File: src/rtl/bram_dump_streamer_pkg.sv
// Shared constants for the BRAM dump streamer.
//   dump_state_t    : FSM state register type
//   DUMP_*          : FSM state encodings (CSUM only reached with BRAM_DUMP_CHECKSUM_EN)
//   DUMP_ADDR_STEP  : byte stride between consecutive 32-bit words
//   DUMP_DATA_W     : default word width, matches the BRAM data width
package bram_dump_streamer_pkg;

  typedef logic [2:0] dump_state_t;

  localparam dump_state_t DUMP_IDLE = 3'd0;
  localparam dump_state_t DUMP_READ = 3'd1;
  localparam dump_state_t DUMP_SEND = 3'd2;
  localparam dump_state_t DUMP_DONE = 3'd3;
  localparam dump_state_t DUMP_CSUM = 3'd4;

  localparam int unsigned DUMP_ADDR_STEP = 4;
  localparam int unsigned DUMP_DATA_W    = 32;

endpackage

File: src/rtl/bram_dump_streamer_stream_out_reg.sv
// Holding register for one valid/ready output beat.
//   i_clk, i_rst      : clock, synchronous active-high reset
//   i_load            : capture i_data/i_addr/i_last and raise o_valid (wins over i_clear)
//   i_clear           : drop o_valid/o_last after a handshake
//   o_valid, o_data, o_addr, o_last : registered beat; held unchanged while neither strobe is set
module bram_dump_streamer_stream_out_reg
  import bram_dump_streamer_pkg::*;
#(
  parameter int unsigned ADDR_W = 10,
  parameter int unsigned DATA_W = DUMP_DATA_W
) (
  input  logic              i_clk,
  input  logic              i_rst,
  input  logic              i_load,
  input  logic              i_clear,
  input  logic [DATA_W-1:0] i_data,
  input  logic [ADDR_W-1:0] i_addr,
  input  logic              i_last,
  output logic              o_valid,
  output logic [DATA_W-1:0] o_data,
  output logic [ADDR_W-1:0] o_addr,
  output logic              o_last
);

  logic              r_valid;
  logic [DATA_W-1:0] r_data;
  logic [ADDR_W-1:0] r_addr;
  logic              r_last;

  always_ff @(posedge i_clk) begin
    if (i_rst) begin
      r_valid <= 1'b0;
      r_data  <= '0;
      r_addr  <= '0;
      r_last  <= 1'b0;
    end else if (i_load) begin
      // Load beats clear: the checksum beat is loaded on the last data handshake.
      r_valid <= 1'b1;
      r_data  <= i_data;
      r_addr  <= i_addr;
      r_last  <= i_last;
    end else if (i_clear) begin
      r_valid <= 1'b0;
      r_last  <= 1'b0;
    end
  end

  assign o_valid = r_valid;
  assign o_data  = r_data;
  assign o_addr  = r_addr;
  assign o_last  = r_last;

endmodule

File: src/rtl/bram_dump_streamer.sv
// Reads word_count words starting at base_addr through a bram32 debug read port and streams
// them out over valid/ready. Only debug_addr is driven, so CPU-side BRAM traffic is untouched.
//   i_clk, i_rst            : clock, synchronous active-high reset
//   i_start                 : begin a dump (sampled only when idle)
//   i_base_addr             : first byte address, bits [1:0] ignored
//   i_word_count            : words to dump, 0 allowed, counts past the memory size wrap
//   o_debug_addr            : to bram32 debug_addr
//   i_debug_data            : from bram32 debug_data (asynchronous read)
//   o_m_valid, i_m_ready    : output handshake
//   o_m_data, o_m_addr      : beat word and its byte address
//   o_m_last                : final beat of the dump
//   o_busy                  : dump in progress
//   o_done                  : one-cycle completion pulse
// Optional feature: define BRAM_DUMP_CHECKSUM_EN to append a running-sum beat after the data.
module bram_dump_streamer
  import bram_dump_streamer_pkg::*;
#(
  parameter int unsigned ADDR_W = 10,
  parameter int unsigned DATA_W = DUMP_DATA_W,
  parameter int unsigned CNT_W  = 11
) (
  input  logic              i_clk,
  input  logic              i_rst,
  input  logic              i_start,
  input  logic [ADDR_W-1:0] i_base_addr,
  input  logic [CNT_W-1:0]  i_word_count,
  output logic [ADDR_W-1:0] o_debug_addr,
  input  logic [DATA_W-1:0] i_debug_data,
  output logic              o_m_valid,
  input  logic              i_m_ready,
  output logic [DATA_W-1:0] o_m_data,
  output logic [ADDR_W-1:0] o_m_addr,
  output logic              o_m_last,
  output logic              o_busy,
  output logic              o_done
);

  dump_state_t       r_state;
  logic [ADDR_W-1:0] r_cur_addr;
  logic [CNT_W-1:0]  r_remaining;
  logic              r_busy;
  logic              r_done;

  dump_state_t       w_state_nxt;
  logic              w_hs;
  logic              w_last_data;
  logic              w_load;
  logic              w_clear;
  logic [DATA_W-1:0] w_ld_data;
  logic [ADDR_W-1:0] w_ld_addr;
  logic              w_ld_last;
  logic [ADDR_W-1:0] w_base_aligned;

`ifdef BRAM_DUMP_CHECKSUM_EN
  logic [DATA_W-1:0] r_sum;
`endif

  assign w_hs           = o_m_valid & i_m_ready;
  assign w_last_data    = (r_remaining == CNT_W'(1));
  assign w_base_aligned = i_base_addr & ~ADDR_W'(3);

  always_comb begin
    w_state_nxt = r_state;
    w_load      = 1'b0;
    w_clear     = 1'b0;
    w_ld_data   = i_debug_data;
    w_ld_addr   = r_cur_addr;
`ifdef BRAM_DUMP_CHECKSUM_EN
    // The checksum beat carries the last flag, so data beats never do.
    w_ld_last   = 1'b0;
`else
    w_ld_last   = w_last_data;
`endif
    case (r_state)
      DUMP_IDLE: begin
        if (i_start) begin
          if (i_word_count == '0) begin
`ifdef BRAM_DUMP_CHECKSUM_EN
            w_state_nxt = DUMP_CSUM;
            w_load      = 1'b1;
            w_ld_data   = '0;
            w_ld_addr   = '0;
            w_ld_last   = 1'b1;
`else
            w_state_nxt = DUMP_DONE;
`endif
          end else begin
            w_state_nxt = DUMP_READ;
          end
        end
      end
      DUMP_READ: begin
        w_load      = 1'b1;
        w_state_nxt = DUMP_SEND;
      end
      DUMP_SEND: begin
        if (w_hs) begin
          w_clear = 1'b1;
          if (w_last_data) begin
`ifdef BRAM_DUMP_CHECKSUM_EN
            w_state_nxt = DUMP_CSUM;
            w_load      = 1'b1;
            w_ld_data   = r_sum + o_m_data;
            w_ld_addr   = '0;
            w_ld_last   = 1'b1;
`else
            w_state_nxt = DUMP_DONE;
`endif
          end else begin
            w_state_nxt = DUMP_READ;
          end
        end
      end
`ifdef BRAM_DUMP_CHECKSUM_EN
      DUMP_CSUM: begin
        if (w_hs) begin
          w_clear     = 1'b1;
          w_state_nxt = DUMP_DONE;
        end
      end
`endif
      DUMP_DONE: w_state_nxt = DUMP_IDLE;
      default:   w_state_nxt = DUMP_IDLE;
    endcase
  end

  always_ff @(posedge i_clk) begin
    if (i_rst) begin
      r_state     <= DUMP_IDLE;
      r_cur_addr  <= '0;
      r_remaining <= '0;
      r_busy      <= 1'b0;
      r_done      <= 1'b0;
    end else begin
      r_state <= w_state_nxt;
      r_done  <= (r_state == DUMP_DONE);
      if (r_state == DUMP_IDLE && i_start) begin
        r_cur_addr  <= w_base_aligned;
        r_remaining <= i_word_count;
`ifdef BRAM_DUMP_CHECKSUM_EN
        r_busy      <= 1'b1;
`else
        // An empty dump goes straight to DONE and never reports busy.
        r_busy      <= (i_word_count != '0);
`endif
      end
      if (r_state == DUMP_SEND && w_hs) begin
        r_remaining <= r_remaining - CNT_W'(1);
        if (!w_last_data) begin
          r_cur_addr <= r_cur_addr + ADDR_W'(DUMP_ADDR_STEP);
        end
      end
      if (r_state == DUMP_DONE) begin
        r_busy <= 1'b0;
      end
    end
  end

`ifdef BRAM_DUMP_CHECKSUM_EN
  always_ff @(posedge i_clk) begin
    if (i_rst) begin
      r_sum <= '0;
    end else if (r_state == DUMP_IDLE && i_start) begin
      r_sum <= '0;
    end else if (r_state == DUMP_SEND && w_hs) begin
      r_sum <= r_sum + o_m_data;
    end
  end
`endif

  bram_dump_streamer_stream_out_reg #(
    .ADDR_W (ADDR_W),
    .DATA_W (DATA_W)
  ) u_stream_out_reg (
    .i_clk   (i_clk),
    .i_rst   (i_rst),
    .i_load  (w_load),
    .i_clear (w_clear),
    .i_data  (w_ld_data),
    .i_addr  (w_ld_addr),
    .i_last  (w_ld_last),
    .o_valid (o_m_valid),
    .o_data  (o_m_data),
    .o_addr  (o_m_addr),
    .o_last  (o_m_last)
  );

  // The debug port always shows the current word address; it is only consumed in READ.
  assign o_debug_addr = r_cur_addr;
  assign o_busy       = r_busy;
  assign o_done       = r_done;

endmodule
File: config.mk
export PLATFORM = asap7
export DESIGN_NAME = bram_dump_streamer
export DESIGN_NICKNAME = d
export VERILOG_FILES = /design/src/rtl/bram_dump_streamer_pkg.sv /design/src/rtl/bram_dump_streamer_stream_out_reg.sv /design/src/rtl/bram_dump_streamer.sv
export SDC_FILE = /design/constraint.sdc
export NUM_CORES = 1
export LEC_CHECK = 0
export BUFFER_PORTS_ARGS = -buffer_cell BUFx2_ASAP7_75t_R
export CORE_MARGIN = 1
export CORE_UTILIZATION = 34
export CORNER = TC
export DETAILED_ROUTE_END_ITERATION = 8
export PLACE_DENSITY = 0.57
export SLEW_MARGIN = 20
export SYNTH_ARGS = -nofsm -noshare
export SYNTH_HDL_FRONTEND = slang
export SYNTH_SLANG_ARGS = --single-unit
File: constraint.sdc
# times in ps, capacitances in fF
create_clock -name i_clk -period 310 [get_ports i_clk]
set_input_delay 15.5 -clock i_clk [delete_from_list [all_inputs] [get_ports i_clk]]
set_output_delay 15.5 -clock i_clk [all_outputs]
set_load 3 [all_outputs]
File: asap7_excerpts/config.mk
# Excerpt of asap7/config.mk
# A value set with ?= is a default, which the design's own settings replace.
export DONT_USE_CELLS          = *x1p*_ASAP7* *xp*_ASAP7*
export DONT_USE_CELLS          += SDF* ICG*
export IO_PLACER_H             ?= M4
export IO_PLACER_V             ?= M5
export MIN_ROUTING_LAYER       ?= M2
export MIN_CLK_ROUTING_LAYER   ?= M4
export MAX_ROUTING_LAYER       ?= M7
File: asap7_excerpts/tech.lef
# Excerpt of asap7/lef/asap7_tech_1x_201209.lef
LAYER M1
  TYPE ROUTING ;
  DIRECTION VERTICAL ;
  PITCH 0.036 ;
  WIDTH 0.018 ;
END M1
LAYER M2
  TYPE ROUTING ;
  DIRECTION HORIZONTAL ;
  WIDTH 0.018 ;
  PITCH 0.045 0.036 ;
END M2
LAYER M3
  TYPE ROUTING ;
  DIRECTION VERTICAL ;
  PITCH 0.036 ;
  WIDTH 0.018 ;
END M3
LAYER M4
  TYPE ROUTING ;
  DIRECTION HORIZONTAL ;
  PITCH 0.048 ;
  WIDTH 0.024 ;
END M4
LAYER M5
  TYPE ROUTING ;
  DIRECTION VERTICAL ;
  PITCH 0.048 ;
  WIDTH 0.024 ;
END M5
LAYER M6
  TYPE ROUTING ;
  DIRECTION HORIZONTAL ;
  PITCH 0.064 ;
  WIDTH 0.032 ;
END M6
LAYER M7
  TYPE ROUTING ;
  DIRECTION VERTICAL ;
  PITCH 0.064 ;
  WIDTH 0.032 ;
  TYPE ROUTING ;
  DIRECTION VERTICAL ;
END M7
# Excerpt of asap7/lef/asap7sc7p5t_28_R_1x_220121a.lef
SITE asap7sc7p5t
  CLASS CORE ;
  SIZE 0.054 BY 0.270 ;
END asap7sc7p5t
File: asap7_excerpts/setRC.tcl
# Excerpt of asap7/setRC.tcl
# Resistance in kohm and capacitance in fF, per um of wire. Final timing uses extracted values instead.
set_layer_rc -layer M2 -resistance 4.62311E-02 -capacitance 1.84542E-01
set_layer_rc -layer M3 -resistance 3.63251E-02 -capacitance 1.53955E-01
set_layer_rc -layer M4 -resistance 2.03083E-02 -capacitance 1.89434E-01
set_layer_rc -layer M5 -resistance 1.93005E-02 -capacitance 1.71593E-01
set_layer_rc -layer M6 -resistance 1.18619E-02 -capacitance 1.76146E-01
set_layer_rc -layer M7 -resistance 1.25311E-02 -capacitance 1.47030E-01
set_wire_rc -signal -resistance 3.23151E-02 -capacitance 1.73323E-01
set_wire_rc -clock -resistance 5.13971E-02 -capacitance 1.44549E-01
File: asap7_excerpts/cells.lib
/* An excerpt, not the whole library; the values are those that the flow read. It holds, for a
   selection of cell families, the type with the most total area after synthesis. Some cells of the
   worst setup path after layout are included. Some of that path's arcs have their delay table, with
   only the index points near the path's slews and loads. The other tables are samples, cut to their
   first index points. Units and nominal conditions, the same in each file, are given once. Other
   cells, attributes and tables are omitted. */
/* asap7/lib/NLDM/asap7sc7p5t_AO_RVT_TT_nldm_211120.lib.gz */
library (asap7sc7p5t_AO_RVT_TT_nldm_211120) {
  delay_model : table_lookup;
  capacitive_load_unit (1,ff);
  leakage_power_unit : "1pW";
  time_unit : "1ps";
  voltage_unit : "1V";
  nom_temperature : 25;
  nom_voltage : 0.7;
  operating_conditions (PVT_0P7V_25C) {
    process : 1;
    temperature : 25;
    voltage : 0.7;
  }
  lu_table_template (delay_template_7x7_x1) {
    variable_1 : input_net_transition;
    variable_2 : total_output_net_capacitance;
  }
  cell (AOI21x1_ASAP7_75t_R) {
    area : 0.11664;
    pin (Y) {
      direction : output;
      function : "(!A1 * !B) + (!A2 * !B)";
      max_capacitance : 23.04;
      timing () {
        related_pin : "A1";
        timing_sense : negative_unate;
        timing_type : combinational;
        cell_rise (delay_template_7x7_x1) {
          index_1 ("10, 20");
          index_2 ("0.36, 0.72");
          values ( \
            "9.4793, 11.0027", \
            "11.3523, 13.1862" \
          );
        }
      }
    }
    pin (A1) {
      direction : input;
      capacitance : 1.11252;
      rise_capacitance : 1.09883;
      fall_capacitance : 1.11252;
    }
    pin (A2) {
      direction : input;
      capacitance : 0.963289;
      rise_capacitance : 0.963289;
      fall_capacitance : 0.962465;
    }
    pin (B) {
      direction : input;
      capacitance : 1.13437;
      rise_capacitance : 1.13437;
      fall_capacitance : 1.1324;
    }
  }
}
/* asap7/lib/NLDM/asap7sc7p5t_INVBUF_RVT_TT_nldm_220122.lib.gz */
library (asap7sc7p5t_INVBUF_RVT_TT_nldm_211120) {
  lu_table_template (delay_template_7x7_x1) {
    variable_1 : input_net_transition;
    variable_2 : total_output_net_capacitance;
  }
  cell (BUFx2_ASAP7_75t_R) {
    area : 0.0729;
    pin (Y) {
      direction : output;
      function : "A";
      max_capacitance : 92.16;
      timing () {
        related_pin : "A";
        timing_sense : positive_unate;
        timing_type : combinational;
        cell_rise (delay_template_7x7_x1) {
          index_1 ("10, 20");
          index_2 ("1.44, 2.88, 5.76");
          values ( \
            "18.9382, 22.2233, 28.3809", \
            "22.2077, 25.515, 31.5351" \
          );
        }
      }
    }
    pin (A) {
      direction : input;
      capacitance : 0.534279;
      rise_capacitance : 0.534279;
      fall_capacitance : 0.53423;
    }
  }
  cell (INVx1_ASAP7_75t_R) {
    area : 0.04374;
    leakage_power () {
      value : 51.1588;
    }
    pin (Y) {
      direction : output;
      function : "!A";
      max_capacitance : 46.08;
    }
    pin (A) {
      direction : input;
      capacitance : 0.619928;
      rise_capacitance : 0.619928;
      fall_capacitance : 0.619647;
    }
  }
}
/* asap7/lib/NLDM/asap7sc7p5t_OA_RVT_TT_nldm_211120.lib.gz */
library (asap7sc7p5t_OA_RVT_TT_nldm_211120) {
  power_lut_template (power_template_7x7_x1) {
    variable_1 : input_transition_time;
    variable_2 : total_output_net_capacitance;
  }
  cell (OA211x2_ASAP7_75t_R) {
    area : 0.11664;
    leakage_power () {
      value : 158.446;
    }
    pin (Y) {
      direction : output;
      function : "(A1 * B * C) + (A2 * B * C)";
      max_capacitance : 92.16;
      internal_power () {
        related_pin : "C";
        when : "(!A1 * A2 * B)";
        rise_power (power_template_7x7_x1) {
          index_1 ("5, 10");
          index_2 ("1.44, 2.88");
          values ( \
            "0.182451, 0.188444", \
            "0.18054, 0.186668" \
          );
        }
      }
    }
    pin (A1) {
      direction : input;
      capacitance : 0.488092;
      rise_capacitance : 0.483123;
      fall_capacitance : 0.488092;
    }
    pin (A2) {
      direction : input;
      capacitance : 0.516908;
      rise_capacitance : 0.516651;
      fall_capacitance : 0.516908;
    }
    pin (B) {
      direction : input;
      capacitance : 0.393812;
      rise_capacitance : 0.393812;
      fall_capacitance : 0.387549;
    }
    pin (C) {
      direction : input;
      capacitance : 0.404454;
      rise_capacitance : 0.404454;
      fall_capacitance : 0.395856;
    }
  }
}
/* asap7/lib/NLDM/asap7sc7p5t_SEQ_RVT_TT_nldm_220123.lib */
library (asap7sc7p5t_SEQ_RVT_TT_nldm_220123) {
  lu_table_template (delay_template_7x7) {
    variable_1 : input_net_transition;
    variable_2 : total_output_net_capacitance;
  }
  power_lut_template (passive_power_template_7x1) {
    variable_1 : input_transition_time;
  }
  cell (DFFHQNx1_ASAP7_75t_R) {
    area : 0.2916;
    leakage_power () {
      value : 229.737;
    }
    pin (QN) {
      direction : output;
      function : "IQN";
      max_capacitance : 46.08;
      timing () {
        related_pin : "CLK";
        timing_sense : non_unate;
        timing_type : rising_edge;
        cell_rise (delay_template_7x7) {
          index_1 ("10, 20, 40");
          index_2 ("1.44, 2.88, 5.76");
          values ( \
            "53.4897, 61.4278, 74.7336", \
            "56.7494, 64.6866, 77.9935", \
            "62.1524, 70.0953, 83.3979" \
          );
        }
      }
    }
    pin (CLK) {
      direction : input;
      capacitance : 0.474736;
      rise_capacitance : 0.474467;
      fall_capacitance : 0.474736;
      internal_power () {
        when : "(!D * !QN)";
        fall_power (passive_power_template_7x1) {
          index_1 ("5, 10, 20");
          values ( \
            "0.573837, 0.570405, 0.564506" \
          );
        }
      }
    }
    pin (D) {
      direction : input;
      capacitance : 0.558822;
      rise_capacitance : 0.558822;
      fall_capacitance : 0.555706;
    }
    ff (IQN,IQNN) {
      clocked_on : "CLK";
      next_state : "!D";
    }
  }
}
/* asap7/lib/NLDM/asap7sc7p5t_SIMPLE_RVT_TT_nldm_211120.lib.gz */
library (asap7sc7p5t_SIMPLE_RVT_TT_nldm_211120) {
  lu_table_template (delay_template_7x7_x1) {
    variable_1 : input_net_transition;
    variable_2 : total_output_net_capacitance;
  }
  cell (NOR2x2_ASAP7_75t_R) {
    area : 0.1458;
    pin (Y) {
      direction : output;
      function : "(!A * !B)";
      max_capacitance : 92.16;
      timing () {
        related_pin : "B";
        timing_sense : negative_unate;
        timing_type : combinational;
        cell_fall (delay_template_7x7_x1) {
          index_1 ("10, 20, 40");
          index_2 ("2.88, 5.76, 11.52, 23.04");
          values ( \
            "11.6296, 16.5004, 25.9813, 44.7766", \
            "14.945, 20.0166, 29.4381, 48.2054", \
            "19.7415, 26.3428, 36.6075, 55.2911" \
          );
        }
      }
    }
    pin (A) {
      direction : input;
      capacitance : 1.93079;
      rise_capacitance : 1.86264;
      fall_capacitance : 1.93079;
    }
    pin (B) {
      direction : input;
      capacitance : 2.05083;
      rise_capacitance : 2.05083;
      fall_capacitance : 2.04352;
    }
  }
  cell (OR3x1_ASAP7_75t_R) {
    area : 0.08748;
    leakage_power () {
      value : 98.7865;
    }
    pin (Y) {
      direction : output;
      function : "(A) + (B) + (C)";
      max_capacitance : 46.08;
      timing () {
        related_pin : "C";
        timing_sense : positive_unate;
        timing_type : combinational;
        cell_fall (delay_template_7x7_x1) {
          index_1 ("20, 40");
          index_2 ("0.72, 1.44, 2.88");
          values ( \
            "31.1625, 34.7543, 40.6799", \
            "34.8504, 38.4776, 44.4442" \
          );
        }
      }
    }
    pin (A) {
      direction : input;
      capacitance : 0.591509;
      rise_capacitance : 0.591509;
      fall_capacitance : 0.589412;
    }
    pin (B) {
      direction : input;
      capacitance : 0.553062;
      rise_capacitance : 0.541743;
      fall_capacitance : 0.553062;
    }
    pin (C) {
      direction : input;
      capacitance : 0.553348;
      rise_capacitance : 0.540973;
      fall_capacitance : 0.553348;
    }
  }
}
=== Word-level counts from Yosys, hierarchy flattened ===
Cells that the tools add are included.

* Bits in registers: 70
* Bits in latches: 0
* Bits in writable memories: 0
* Memory bits (read-only): 0
* Input bits: 57
* Output and inout port bits: 56
* Memories: 0

* Add/sub/neg operators: 2
* $mul: 0
* Div/mod/pow operators: 0
* Order comparisons: 0
* Equality and inequality tests: 6
* Shifts and indexed selects: 0
* Muxes and demuxes: 16
* Bitwise gates (word level): 1
* Reductions and logical operators: 9

{| class="wikitable"
|+ Operator list
! kind !! count
|-
| 10-bit 2-to-1 mux || 3
|-
| 11-bit 2-to-1 mux || 2
|-
| 11-bit by 1-bit equality test with 1-bit output (second input constant) || 1
|-
| 11-bit logical NOT || 1
|-
| 11-bit nonzero test || 1
|-
| 11-bit by 1-bit subtractor with 11-bit output (second input constant) || 1
|-
| 10-bit by 3-bit adder with 10-bit output (second input constant) || 1
|-
| 3-bit one-hot mux with 3 select lines || 1
|-
| 3-bit by 2-bit equality test with 1-bit output (second input constant) || 2
|-
| 1-bit 2-to-1 mux || 6
|-
| 3-bit 2-to-1 mux || 2
|-
| 2-bit 2-to-1 mux || 2
|-
| 2-bit inequality test (second input constant) || 2
|-
| 2-bit nonzero test || 2
|-
| 3-bit by 1-bit equality test with 1-bit output (second input constant) || 1
|-
| 3-bit logical NOT || 1
|-
| 1-bit logical AND || 2
|-
| 2-bit AND reduction || 1
|-
| 2-bit OR reduction || 1
|-
| 1-bit bitwise AND || 1
|}

=== Depth between registers and ports, before layout ===
* Depth in word-level cells: 5
* Gate-level depth with buffers: 7
* Depth with buffers taken out: 5

=== Hierarchy ===
A second synthesis with hierarchy kept.

* Cells, all modules: 407
* Area total of the unflattened synthesis: 49.616 µm²

{| class="wikitable"
|+ By module, submodules not included
! module !! instances !! cells an instance !! area an instance (µm²) !! sequential area each (µm²)
|-
| bram_dump_streamer_stream_out_reg || 1 || 233 || 28.533 || 12.830
|-
| bram_dump_streamer || 1 || 174 || 21.083 || 7.290
|}

=== Least setup slack after synthesis ===
Ideal clock, no wire load.

* Path type: register -> register
* Start point: register r_remaining[5]
* End point: register r_cur_addr[2] (netlist: o_debug_addr[2])
* Setup time: 21.3 ps
* Data arrival time: 235.5 ps
* Required time: 288.7 ps
* Slack: 53.2 ps
* Stages on the path, launching flop included: 7
* Path buffers: 1
* Clock period less this slack: 256.8 ps
* Cell sequence: DFFHQNx1 AND5x2 AND5x2 NOR2x2 BUFx6f OR3x1 AOI21x1

* Cells in the longest elaborated chain, start to end: 3

{| class="wikitable"
|+ Ends and longest elaborated chain
! element !! RTL line !! RTL
|-
| from (decl) || bram_dump_streamer.sv:40 || <nowiki>logic [CNT_W-1:0] r_remaining;</nowiki>
|-
| from (signal assigned) || bram_dump_streamer.sv:139 || <nowiki>r_remaining <= i_word_count;</nowiki>
|-
| from (signal assigned) || bram_dump_streamer.sv:148 || <nowiki>r_remaining <= r_remaining - CNT_W'(1);</nowiki>
|-
| 11-bit by 1-bit equality test with 1-bit output || bram_dump_streamer.sv:59 || <nowiki>assign w_last_data = (r_remaining == CNT_W'(1));</nowiki>
|-
| 10-bit 2-to-1 mux || bram_dump_streamer.sv:149 || <nowiki>if (!w_last_data) begin</nowiki>
|-
| 10-bit 2-to-1 mux || bram_dump_streamer.sv:147 || <nowiki>if (r_state == DUMP_SEND && w_hs) begin</nowiki>
|-
| to (signal assigned) || bram_dump_streamer.sv:138 || <nowiki>r_cur_addr <= w_base_aligned;</nowiki>
|-
| to (signal assigned) || bram_dump_streamer.sv:150 || <nowiki>r_cur_addr <= r_cur_addr + ADDR_W'(DUMP_ADDR_STEP);</nowiki>
|-
| to (decl) || bram_dump_streamer.sv:39 || <nowiki>logic [ADDR_W-1:0] r_cur_addr;</nowiki>
|}

Every way passes these cells.
A chain may end at the register's enable or synchronous reset.

=== Final worst setup path ===
* Start point: register r_remaining[6]
* End point: register r_cur_addr[2] (netlist: o_debug_addr[2])

Same word-level chain as after synthesis.

=== The excerpt's cells in the synthesized netlist ===
{| class="wikitable"
|+ Cells by type
! cell !! count !! total area (µm²)
|-
| DFFHQNx1 || 69 || 20.120
|-
| OA211x2 || 47 || 5.482
|-
| OR3x1 || 44 || 3.849
|-
| INVx1 || 68 || 2.974
|-
| BUFx2 || 22 || 1.604
|-
| AOI21x1 || 7 || 0.816
|-
| NOR2x2 || 1 || 0.146
|-
| other types (24) || 113 || 11.999
|-
| total || 371 || 46.991
|}

=== Slew, load and delay along the final worst setup path ===
Loads are pin plus wire capacitance. Wire resistance can move a delay away from a plain table lookup.

* Path type: register -> register
* Clock arrival at the launching flip-flop: 62.3 ps

{| class="wikitable"
|+ Arc by arc
! cell !! pins !! edge in and out !! wire delay to the input (ps) !! input transition (ps) !! load capacitance (fF) !! arc delay (ps) !! arrival at the output (ps)
|-
| DFFHQNx1 || CLK->QN || rise->rise || 0.0 || 22.8 || 3.75 || 69.3 || 131.6
|-
| AND5x2 || C->Y || rise->rise || 0.5 || 45.6 || 2.44 || 48.2 || 180.3
|-
| AND5x2 || C->Y || rise->rise || 0.3 || 21.0 || 5.11 || 49.5 || 230.1
|-
| NOR2x2 || B->Y || rise->fall || 0.9 || 33.3 || 8.34 || 27.9 || 258.9
|-
| OR3x1 || C->Y || fall->fall || 1.8 || 39.0 || 1.16 || 36.8 || 297.5
|-
| AOI21x1 || A1->Y || fall->rise || 0.1 || 15.7 || 0.60 || 11.7 || 309.3
|-
| BUFx2 || A->Y || rise->rise || 0.0 || 18.2 || 0.67 || 19.8 || 329.2
|}

* Data arrival time: 329.2 ps
* Required time: 361.8 ps
* Slack: 32.6 ps

==> flow_summary.rst <==
.. list-table::
   :header-rows: 1

   * - Metric
     - Value
   * - Outcome
     - finished, final reports clean
   * - Flop2flop setup slack
     - about 33 ps
   * - Port buffer count
     - 110
   * - Final-report hold violation count
     - 0
   * - Syn nets
     - about 430
   * - Placed Cells
     - roughly 550
   * - Peak fanout along the critical path
     - 11
   * - Crit path kind
     - reg -> reg
   * - Die extent in y
     - roughly 14 um
   * - Most Frequent Cell on Critical Path
     - AND5x2
   * - Clock skew
     - between 3 and 4 ps
   * - Clock Tree Buf Depth
     - 2
   * - Biggest area contributors in the synthesized netlist
     - DFFHQNx1 (43%), OA211x2 (12%), OR3x1 (8.2%), INVx1 (6.3%), BUFx2 (3.4%)
   * - Share of flip-flops with an asynchronous set or reset
     - 0%
   * - CTS clk-pin slew, worst paths
     - around 23 ps
   * - Starting Density
     - roughly 35%
   * - Fmax
     - roughly 3.6 GHz
   * - LEAKAGE
     - between 50 and 60 nW
   * - Clock Sink Count
     - roughly 70
   * - Type of the tightest min-delay check
     - in -> reg
   * - Largest net degree at the start of global routing
     - 37
   * - Synth warnings
     - 1
   * - Cell area reported after detailed placement
     - between 50 and 60 um^2
   * - Compound-gate portion of the synthesized area
     - between 20% and 30%
   * - Crit-path cells
     - AND5x2, AND5x2, NOR2x2, OR3x1, AOI21x1, BUFx2
   * - First-pass GRT wire length
     - between 1.5 and 2 mm
   * - Fraction of final layout cells sized beyond drive strength 1
     - between 50% and 60%
   * - Share of the clock period used by the worst path
     - slightly below 90%
   * - Combinational family with the most area after synthesis
     - compound AO/OA/AOI/OAI gates
   * - Shortest clock period the worst path allows after layout
     - approximately 280 ps
   * - Area of the placeable core
     - 136 um^2
   * - Setup crit start kind
     - flop
   * - Internal Pwr Total
     - approximately 0.48 mW
   * - Cell type of the slowest stage on the worst timing path
     - DFFHQNx1
   * - Switching power summed over all nets
     - between 0.15 and 0.2 mW
   * - Final core area utilization
     - a little under half
   * - Register bit count reported by yosys
     - 69
   * - Post-layout worst setup margin
     - between 30 and 40 ps
   * - Critical Path End Type
     - flop
   * - Detailed-route wire length
     - between 1 and 1.5 mm
   * - Total negative slack for setup checks
     - 0 ps
   * - Post-layout total power
     - ~0.67 mW
   * - Slew Limit Headroom
     - between 50% and 60%
   * - Weighted congestion at the end of routability-driven global placement
     - about 0.55
   * - Post-synthesis area per instance
     - between 0.1 and 0.15 um^2
   * - CTS H-Tree Depth
     - 3
   * - Dominant cell type by area after synthesis
     - DFFHQNx1
   * - Post-Layout Inst Area
     - between 60 and 70 um^2
   * - Main synth FF type
     - DFFHQNx1
   * - Chip Width
     - roughly 14 um
   * - GRT Residual Overflow
     - 0
   * - Number of instances resized during post-cts repair
     - 0
   * - Area share of the leading cell type in the synthesized netlist
     - between 40% and 50%
   * - Clk Latency, worst-skew pair
     - between 60 and 70 ps
   * - Detailed Routing Iterations Pass 1
     - 2
   * - Arrival time of data at the critical path endpoint
     - around 330 ps
   * - Syn Inst Count
     - 371
   * - Top-Level Pins
     - about 110
   * - Number of buffers inserted during clock tree synthesis
     - 9
   * - CTS tree
     - built
   * - Simple-gate share of the synthesized area
     - about a fifth
   * - Routed WL per cell
     - about 1.8 um
   * - Clock share of power
     - 32.1%
   * - Cell chosen for the clock root
     - BUFx4
   * - Cell area after synthesis
     - approximately 47 um^2
   * - Starting DRT DRC Count
     - 87
   * - Sequential Power Share
     - 45.0%
   * - Final setup violation count
     - 0
   * - RSZ-0062 raised after global routing
     - false
   * - Share of power burned in combinational logic
     - between 20% and 30%
   * - Number of vias after detailed routing
     - 3984
   * - Least-Margin Pin Slew
     - between 100 and 150 ps
   * - Post-layout net count
     - between 500 and 600
   * - Final Max Slew Viols
     - 0
   * - Hpwl dp
     - between 700 and 800 um
   * - # Max-Cap Violations
     - 0
   * - Inserted Diodes
     - 0
   * - Total global routing track utilization
     - approximately 7.4%
   * - Signed area change from the synthesized netlist to the final layout
     - 32.3%
   * - Pwr Density
     - around 11000 mW/mm^2
   * - Sequential cell area fraction in the yosys report
     - ~43%
   * - DRC violation count after routing
     - 0
   * - Sw Share
     - 28.1%
   * - Max stage delay on crit path
     - between 60 and 70 ps
   * - Count of buffering cells on the critical path with inverters included
     - 1
   * - Count of different cell masters after synthesis
     - 31
   * - Post-synthesis share of cell area spent on full adders, half adders and majority gates
     - 0%
   * - Floorplan die area
     - ~190 um^2
   * - Leading cell type by number of instances after synthesis
     - DFFHQNx1
   * - Antenna viol nets, final
     - 0
   * - Row Count
     - 43
   * - Vias per cell
     - 6.45
   * - Commonest cells in the synthesized netlist
     - DFFHQNx1 (69), INVx1 (68), OA211x2 (47)
   * - Data required time at the worst endpoint
     - 362 ps
   * - Worst hold slack
     - about 3.1 ps
   * - Number of global-route vias before repair
     - approximately 3.7k
   * - Fraction of synthesized cell area in xor and xnor cells
     - less than 1%
   * - Cell family contributing the most delay on the critical path
     - simple AND/OR/NAND/NOR gates
   * - Worst IR drop on VDD
     - ~3.8 mV
   * - Worst slack at placement
     - between 40 and 50 ps
   * - Non-filler instance count after layout
     - roughly 620
-- power by group through the flow --
stage	clock network, mW	logic (mW)	registers (mW)
2_1_floorplan	0	0.104	0.312
3_3_place_gp	0	0.143	0.313
3_5_place_dp	0	0.143	0.313
4_1_cts	0.221	0.152	0.302
5_1_grt	0.230	0.161	0.303
6_report	0.216	0.153	0.302
-- routing by layer --
metal	vias to the layer above	GRT usage (%)	wire, um
M1	1602	-	-
M2	2093	17.4	483
M3	232	13.3	502
M4	57	2.67	103
M5	0	3.22	50
M6	0	0	0
M7	-	0	0
-- flip-flops by register name (all words and copies together), names as in the netlist --
signal,flops
o_done,1
r_state,2
u_stream_out_reg.o_last,1
r_remaining,11
o_busy,1
o_debug_addr,10
u_stream_out_reg.o_valid,1
u_stream_out_reg.o_addr,10
u_stream_out_reg.o_data,32
-- placed cells by master (no fill, tap or decap), drive strengths merged, types with 5 or more instances in the layout --
cell type  instances
OA211             47
AND5               5
AO32               7
NOR2               9
DFFHQN            69
INV               73
AOI21              7
AND3              11
AND2              11
NAND2              7
OR3               44
AO21              17
BUF              184
OR4                5
OA21              13
AO22               5
-- cells by family (layout without fill, tap and decap cells) --
logic type      count (synthesis)  in the layout
compound gates                104            104
xor+xnor                        2              2
buf+inv                        96            257
flops                          69             69
simple gates                  100            100
-- final cells by class --
type | instances | area (um^2)
fill | 710 | 73.9
multi-input combinational | 206 | 21.7
sequential | 69 | 20.1
timing repair buffer | 172 | 12.8
inverter | 69 | 3.03
tap | 86 | 2.51
clock buffer | 12 | 1.76
clock inverter | 4 | 0.292
-- worst min-delay path: stages --
cell and delay (ps):
BUFx2 14, BUFx2 27, OR3x1 19, INVx1 6
-- worst paths after layout --
kind	startpoint	endpoint	depth (start not counted)
setup / recovery	r_remaining[6]	o_debug_addr[2]	6
hold / removal	i_rst	o_debug_addr[0]	4
setup reg to reg	r_remaining[6]	o_debug_addr[2]	6
hold reg to reg	o_debug_addr[0]	o_debug_addr[0]	2
-- repair_timing --
item                                   4_1_cts  5_1_grt
setup buffers                                0        0
hold buffers                                39       11
endpoints found under the hold margin       37       11
No activity file was read; power rests on OpenSTA's default activity.
